File: src/rtl/conv_og_batch_sequencer.sv
// Batch sequencer driving conv_top through every output group (OG):
// weights, go, pixel replay, drain, zero flush, reset hold, settle.
module conv_og_batch_sequencer #(
   parameter int WT_DEPTH      = 4096,
   parameter int WT_ADDR_WIDTH = $clog2(WT_DEPTH),
   parameter int MAX_OG_BITS   = 8,
   parameter int RST_HOLD      = 5,
   parameter int SETTLE        = 2,
   parameter int FLUSH_EXTRA   = 4,
   parameter int DONE_TIMEOUT  = 65536
) (
   input  logic                     clk,
   input  logic                     rst,
   input  logic                     start,
   input  logic [MAX_OG_BITS-1:0]   cfg_co_groups,
   input  logic [9:0]               cfg_ci_groups,
   input  logic [15:0]              cfg_padded_w,
   input  logic [15:0]              cfg_padded_h,
   input  logic                     cfg_wt_resident,
   input  logic [15:0]              cfg_expected_beats,
   output logic                     wt_load_req,
   output logic [MAX_OG_BITS-1:0]   wt_load_og,
   input  logic                     wt_load_done,
   input  logic [63:0]              src_pixel,
   input  logic                     src_valid,
   output logic                     src_ready,
   output logic [63:0]              pixel_out,
   output logic                     pixel_out_valid,
   output logic                     pixel_out_last,
   output logic                     conv_go,
   output logic                     conv_rst,
   input  logic                     conv_done,
   input  logic                     conv_data_valid,
   output logic [MAX_OG_BITS-1:0]   cfg_output_group,
   output logic [WT_ADDR_WIDTH-1:0] cfg_wt_base_addr,
   output logic                     busy,
   output logic                     batch_done,
   output logic                     err_beats,
   output logic                     err_timeout,
   output logic                     err_cfg,
   output logic [MAX_OG_BITS-1:0]   err_og
);

   localparam logic [31:0] DEPTH_W = WT_DEPTH;
   localparam logic [31:0] HOLD_W  = RST_HOLD;
   localparam logic [31:0] SETL_W  = SETTLE;
   localparam logic [31:0] EXTRA_W = FLUSH_EXTRA;
   localparam logic [31:0] TMO_W   = DONE_TIMEOUT;

   typedef enum logic [3:0] {
      S_IDLE, S_SETUP, S_WT_REQ, S_GO, S_STREAM,
      S_DRAIN, S_FLUSH, S_RST, S_SETTLE, S_NEXT
   } state_t;

   state_t                 state;
   logic [MAX_OG_BITS-1:0] og, co;
   logic [9:0]             ci;
   logic [15:0]            pw, ph, exp_beats;
   logic                   resident, done_seen;
   logic [31:0]            npix, nflush, wpog, cnt, beats;

   logic        conv_win, done_now, cfg_bad, beats_bad;
   logic [31:0] beats_nxt, wt_need;

   assign conv_win  = (state == S_GO) || (state == S_STREAM) ||
                      (state == S_DRAIN);
   assign beats_nxt = beats + {31'd0, conv_win && conv_data_valid};
   assign beats_bad = beats_nxt != {16'd0, exp_beats};
   assign done_now  = done_seen || conv_done;
   assign wt_need   = 32'(co) * wpog;
   assign cfg_bad   = (co == '0) || (ci == '0) ||
                      (pw < 16'd3) || (ph < 16'd3) ||
                      (resident && (wt_need > DEPTH_W));

   assign wt_load_req      = (state == S_WT_REQ) && !resident;
   assign wt_load_og       = og;
   assign src_ready        = state == S_STREAM;
   assign conv_go          = state == S_GO;
   assign conv_rst         = state == S_RST;
   assign busy             = state != S_IDLE;
   assign cfg_output_group = og;

   always_ff @(posedge clk) begin
      if (rst) begin
         state            <= S_IDLE;
         og               <= '0;
         co               <= '0;
         ci               <= '0;
         pw               <= '0;
         ph               <= '0;
         exp_beats        <= '0;
         resident         <= 1'b0;
         done_seen        <= 1'b0;
         npix             <= '0;
         nflush           <= '0;
         wpog             <= '0;
         cnt              <= '0;
         beats            <= '0;
         pixel_out        <= '0;
         pixel_out_valid  <= 1'b0;
         pixel_out_last   <= 1'b0;
         cfg_wt_base_addr <= '0;
         batch_done       <= 1'b0;
         err_beats        <= 1'b0;
         err_timeout      <= 1'b0;
         err_cfg          <= 1'b0;
         err_og           <= '0;
      end else begin
         pixel_out       <= '0;
         pixel_out_valid <= 1'b0;
         pixel_out_last  <= 1'b0;
         batch_done      <= 1'b0;
         if (conv_win) begin
            beats <= beats_nxt;
            if (conv_done) done_seen <= 1'b1;
         end
         unique case (state)
            S_IDLE: if (start) begin
               co          <= cfg_co_groups;
               ci          <= cfg_ci_groups;
               pw          <= cfg_padded_w;
               ph          <= cfg_padded_h;
               resident    <= cfg_wt_resident;
               exp_beats   <= cfg_expected_beats;
               npix        <= 32'(cfg_padded_w) * 32'(cfg_padded_h) *
                              32'(cfg_ci_groups);
               nflush      <= 32'd2 * 32'(cfg_padded_w) *
                              32'(cfg_ci_groups) + EXTRA_W;
               wpog        <= 32'(cfg_ci_groups) * 32'd64;
               og          <= '0;
               cnt         <= '0;
               beats       <= '0;
               done_seen   <= 1'b0;
               err_beats   <= 1'b0;
               err_timeout <= 1'b0;
               err_cfg     <= 1'b0;
               err_og      <= '0;
               state       <= S_SETUP;
            end
            S_SETUP: begin
               cfg_wt_base_addr <= '0;
               if (cfg_bad) begin
                  err_cfg    <= 1'b1;
                  err_og     <= og;
                  batch_done <= 1'b1;
                  state      <= S_IDLE;
               end else begin
                  state <= S_WT_REQ;
               end
            end
            S_WT_REQ: if (resident || wt_load_done) state <= S_GO;
            S_GO: begin
               cnt   <= '0;
               state <= S_STREAM;
            end
            S_STREAM: if (src_valid) begin
               pixel_out       <= src_pixel;
               pixel_out_valid <= 1'b1;
               pixel_out_last  <= (cnt + 1 == npix);
               if (cnt + 1 == npix) begin
                  cnt   <= '0;
                  state <= S_DRAIN;
               end else begin
                  cnt <= cnt + 1;
               end
            end
            S_DRAIN: begin
               if (done_now || (cnt == TMO_W - 1)) begin
                  if (!done_now) err_timeout <= 1'b1;
                  if (beats_bad) err_beats <= 1'b1;
                  // err_og keeps the OG of the earliest failure only
                  if (!(err_beats || err_timeout || err_cfg) &&
                      (!done_now || beats_bad))
                     err_og <= og;
                  cnt   <= '0;
                  state <= S_FLUSH;
               end else begin
                  cnt <= cnt + 1;
               end
            end
            S_FLUSH: begin
               pixel_out_valid <= 1'b1;
               if (cnt == nflush - 1) begin
                  cnt   <= '0;
                  state <= S_RST;
               end else begin
                  cnt <= cnt + 1;
               end
            end
            S_RST: begin
               if (cnt == HOLD_W - 1) begin
                  cnt   <= '0;
                  state <= S_SETTLE;
               end else begin
                  cnt <= cnt + 1;
               end
            end
            S_SETTLE: begin
               if (cnt == SETL_W - 1) begin
                  cnt   <= '0;
                  state <= S_NEXT;
               end else begin
                  cnt <= cnt + 1;
               end
            end
            S_NEXT: begin
               beats     <= '0;
               done_seen <= 1'b0;
               if (og == co - 1'b1) begin
                  batch_done <= 1'b1;
                  state      <= S_IDLE;
               end else begin
                  og <= og + 1'b1;
                  cfg_wt_base_addr <= resident ?
                     cfg_wt_base_addr + wpog[WT_ADDR_WIDTH-1:0] : '0;
                  state <= S_WT_REQ;
               end
            end
            default: state <= S_IDLE;
         endcase
      end
   end

endmodule

File: config.mk
export PLATFORM = asap7
export DESIGN_NAME = conv_og_batch_sequencer
export DESIGN_NICKNAME = d
export VERILOG_FILES = /design/src/rtl/conv_og_batch_sequencer.sv
export SDC_FILE = /design/constraint.sdc
export NUM_CORES = 2
export LEC_CHECK = 0
export ABC_AREA = 0
export BUFFER_PORTS_ARGS = -buffer_cell BUFx3_ASAP7_75t_R
export CAP_MARGIN = 20
export CORE_ASPECT_RATIO = 1.4
export CORE_UTILIZATION = 45
export CORNER = TC
export CTS_CLUSTER_DIAMETER = 8
export DETAILED_ROUTE_END_ITERATION = 10
export GPL_ROUTABILITY_DRIVEN = 0
export HOLD_SLACK_MARGIN = 10.0
export PLACE_DENSITY = 0.73
export SYNTH_ARGS = -nofsm -noshare
export SYNTH_HDL_FRONTEND = slang
export SYNTH_SLANG_ARGS = --single-unit
export TNS_END_PERCENT = 20
File: constraint.sdc
# times in ps, capacitances in fF
create_clock -name clk -period 2240 [get_ports clk]
set_input_delay 448 -clock clk [delete_from_list [all_inputs] [get_ports clk]]
set_output_delay 448 -clock clk [all_outputs]
set_load 2 [all_outputs]
==> results.py <==
metrics = {
    "outcome": {
        "outcome": "finished clean",
    },
    "worst_setup_path": {
        "cpMaxStageDelayCell": "FAx1",
        "cp.arrival_ps": 2169,
        "worstSetupEndpointType": "flop",
        "startpoint_type": "input pin",
        "path_delay_family": "adder cells",
        "cp_common_cell": "FAx1",
        "slowest_delay_ps": 122,
        "cp.required_ps": 2315,
        "r2r_slack_ps": 1218,
        "path_class": "in2reg",
        "path_max_fanout": 27,
        "cp_num_buf_inv": 9,
    },
    "floorplanning": {
        "start_util": 0.4531,
        "core_region_area_sq_mm": 0.001206,
        "pin_count": 249,
        "die_h_um": 43.22,
        "dieArea_sq_mm": 0.001359,
        "die_w_um": 31.45,
        "num_rows": 152,
    },
    "drt": {
        "dr_wl_m3_um": 6287,
        "num_vias": 36200,
        "drt-vias-per-instance": 6.940,
        "wl_um": 11350,
        "ant_nets": 0,
        "wl_per_cell_um": 2.177,
        "wl_m2_um": 3582,
        "drc": 0,
        "wl_m4_um": 1098,
        "drt_pass1_iterations": 4,
        "drt_iter0_drc": 1026,
    },
    "sta": {
        "max_clock_freq_mhz": 477.6,
        "clock_skew_ps": 12.57,
        "post-route-min-period_ps": 2094,
        "worst_pin_slew_ps": 264.4,
        "slew_violations": 0,
        "fin_crit_sh": 0.9346,
        "slew-limit-headroom": 0.1738,
        "rsz0062_at_grt": "false",
        "hold_viol": 0,
        "tns_ps": 0,
        "setup_violations": 0,
    },
    "clocking": {
        "path_clk_slew_ps": 17,
        "ctsHoldBuffers": 0,
        "clock_path_buffers": 3,
        "ctsHtreeMaxLevel": 1,
        "root_buffer": "BUFx8",
        "cts_buffers": 27,
        "insertion_delay_ps": 104,
        "cts_tree": "done",
        "cts_post_setup_buffers_inserted": 0,
        "clock-sinks": 286,
        "cts.repair.resized": 0,
    },
    "synthesis": {
        "synth-seq-cells": 286,
        "ys_async_sr_fraction": 0,
        "yosysTopAreaCell": "FAx1",
        "syn_area_sq_um": 546.3,
        "yosys_warnings": 1,
        "synth_cell_types": 41,
        "synth_top_area_frac": 0.2040,
        "avgSynthCellArea_sq_um": 0.1142,
        "synth_flop_cell": "DFFHQNx1",
        "netlist_instances": 4784,
        "ys_seq_area_frac": 0.1527,
        "synth_area_leaders": "FAx1 (20%), DFFHQNx1 (15%), AND2x2 (11%)",
    },
    "grt": {
        "grt_pass1_wl_um": 18210,
        "first_global_vias": 36030,
        "grt_max_degree": 123,
        "gr-total-overflow": 0,
        "grt_usage": 0.1019,
    },
    "job": {
        "cap_viol_max_count": 0,
    },
    "layout": {
        "area_growth_syn_to_layout_pct": 5.269,
        "layout-drive-gt1-share": 0.3903,
        "fin_nets": 5499,
        "diodes": 0,
    },
    "min_path": {
        "hold_class": "reg2reg",
    },
    "place": {
        "portBuffers": 242,
        "post-dp-hpwl_um": 8932,
    },
}
==> sequential cells by signal (all words and copies together), names as in the netlist, 6 cells and up <==
register / count
err_og: 8
nflush: 26
cfg_output_group: 8
cnt: 32
cfg_wt_base_addr: 6
ci: 10
pw: 16
exp_beats: 16
ph: 16
pixel_out: 64
beats: 32
co: 8
npix: 32
==> cells in the final DEF (no fill, tap or decap), drive strengths merged, types with 9 or more instances in the layout <==
cell     synthesis  layout
AND2           715     715
AND3           146     146
AND4            36      36
AND5            15      15
AO21            94      94
AO32            11      11
AOI21           49      49
AOI211          14      14
BUF            265     294
CKINVDC          0      10
DFFHQN         286     286
FA             546     546
INV           1021    1028
MAJ             93      93
NAND2          291     291
NOR2           184     184
OA21            84      84
OA211          131     131
OA22             9       9
OAI21           32      32
OAI22           31      31
OR2             71      71
OR3            101     101
OR4             36      36
OR5             22      22
XNOR2          328     328
XOR2           135     135
==> Yosys cell counts, types with 2 or more instances <==
library cell	number
AO211x2	3
BUFx6f	2
OR5x1	22
XNOR2x2	327
FAx1	546
AND2x2	715
DFFHQNx1	286
INVx1	1020
OA222x2	3
XOR2x2	135
NAND2x1	291
AO32x1	11
MAJx2	93
OA22x2	9
NOR3x1	3
OA211x2	131
NOR2x1	184
OAI21x1	32
AO21x1	94
AO221x1	8
AOI22x1	4
BUFx2	258
AND4x1	36
AOI211x1	14
OAI22x1	31
AO22x1	7
OR4x1	36
NAND3x1	6
OR3x1	101
AND5x1	15
OR2x2	71
AND3x1	146
AOI21x1	49
BUFx3	5
OA21x2	84
==> worst paths after layout <==
| kind | startpoint | endpoint | depth (start not counted) |
|---|---|---|---|
| hold reg to reg | npix[4] | npix[4] | 1 |
| setup reg to reg | ci[1] | err_og[5] | 26 |
| setup / recovery | cfg_padded_w[9] | npix[31] | 48 |
| hold / removal | npix[4] | npix[4] | 1 |
==> cells by family (layout without fill, tap and decap cells) <==
kind of cell / after synthesis / after routing / synth area share
flops: 286 / 286 / 0.1527
xor+xnor: 463 / 463 / 0.1360
other cells: 1 / 6 / 0.00008007
simple gates: 1626 / 1626 / 0.2655
compound gates: 483 / 483 / 0.1019
buf+inv: 1286 / 1332 / 0.1175
fa+ha+maj: 639 / 639 / 0.2264
==> worst reg2reg max path, stage by stage, from the launching register on <==
cell and delay [ps]:
DFFHQNx1 110, OR4x1 63, INVx1 17, FAx1 72, XOR2x2 50, FAx1 63, FAx1 33, INVx1 19
FAx1 23, INVx1 20, FAx1 24, INVx1 23, FAx1 33, INVx1 19, MAJx2 31, MAJx2 32
MAJx2 30, MAJx2 33, OR2x2 28, OR4x1 37, OA211x2 36, AND5x1 22, OA21x2 27, AND2x2 23
AO221x1 77, OR3x1 48, AOI21x1 13
==> area by class of cell <==
cell class                      instances  area (sq um)
Clock buffer                           32         9.127
Clock inverter                         17         4.739
Fill cell                            6066         630.5
Inverter                             1021         44.70
Multi-Input combinational cell       3211         398.6
Sequential cell                       286         83.40
Tap cell                              381         11.11
Tie cell                                6        0.2624
Timing Repair Buffer                  262         23.09
==> routing by layer <==
| layer | global-route usage | up-vias | part of all wire |
|---|---|---|---|
| M1 | - | 13390 | - |
| M2 | 0.2093 | 20760 | 0.32 |
| M3 | 0.2382 | 1874 | 0.55 |
| M4 | 0.01841 | 176 | 0.097 |
| M5 | 0.02333 | 2 | 0.034 |
| M6 | 0 | 2 | 0 |
| M7 | 0 | - | 0.000088 |
==> through the flow <==
| step | instances | cell area (sq um) | worst slack (ps) | utilization | hold WS [ps] |
|---|---|---|---|---|---|
| floorplan | 4789 | 546.5 | 73.48 | - | 51.93 |
| global placement | 5166 | 561.0 | 78.60 | 0.4654 | 53.61 |
| detailed placement | 5167 | 561.2 | 61.57 | 0.4655 | 54.89 |
| CTS | 5216 | 575.1 | 160.6 | 0.4770 | 54.84 |
| global route | 5216 | 575.1 | 78.57 | 0.4770 | 55.57 |
| finish | 5216 | 575.1 | 146.4 | 0.4770 | 54.84 |
Power is left out: the tool's default activity adds up to more than one toggle a clock period on the data nets, which glitch-free logic cannot reach.
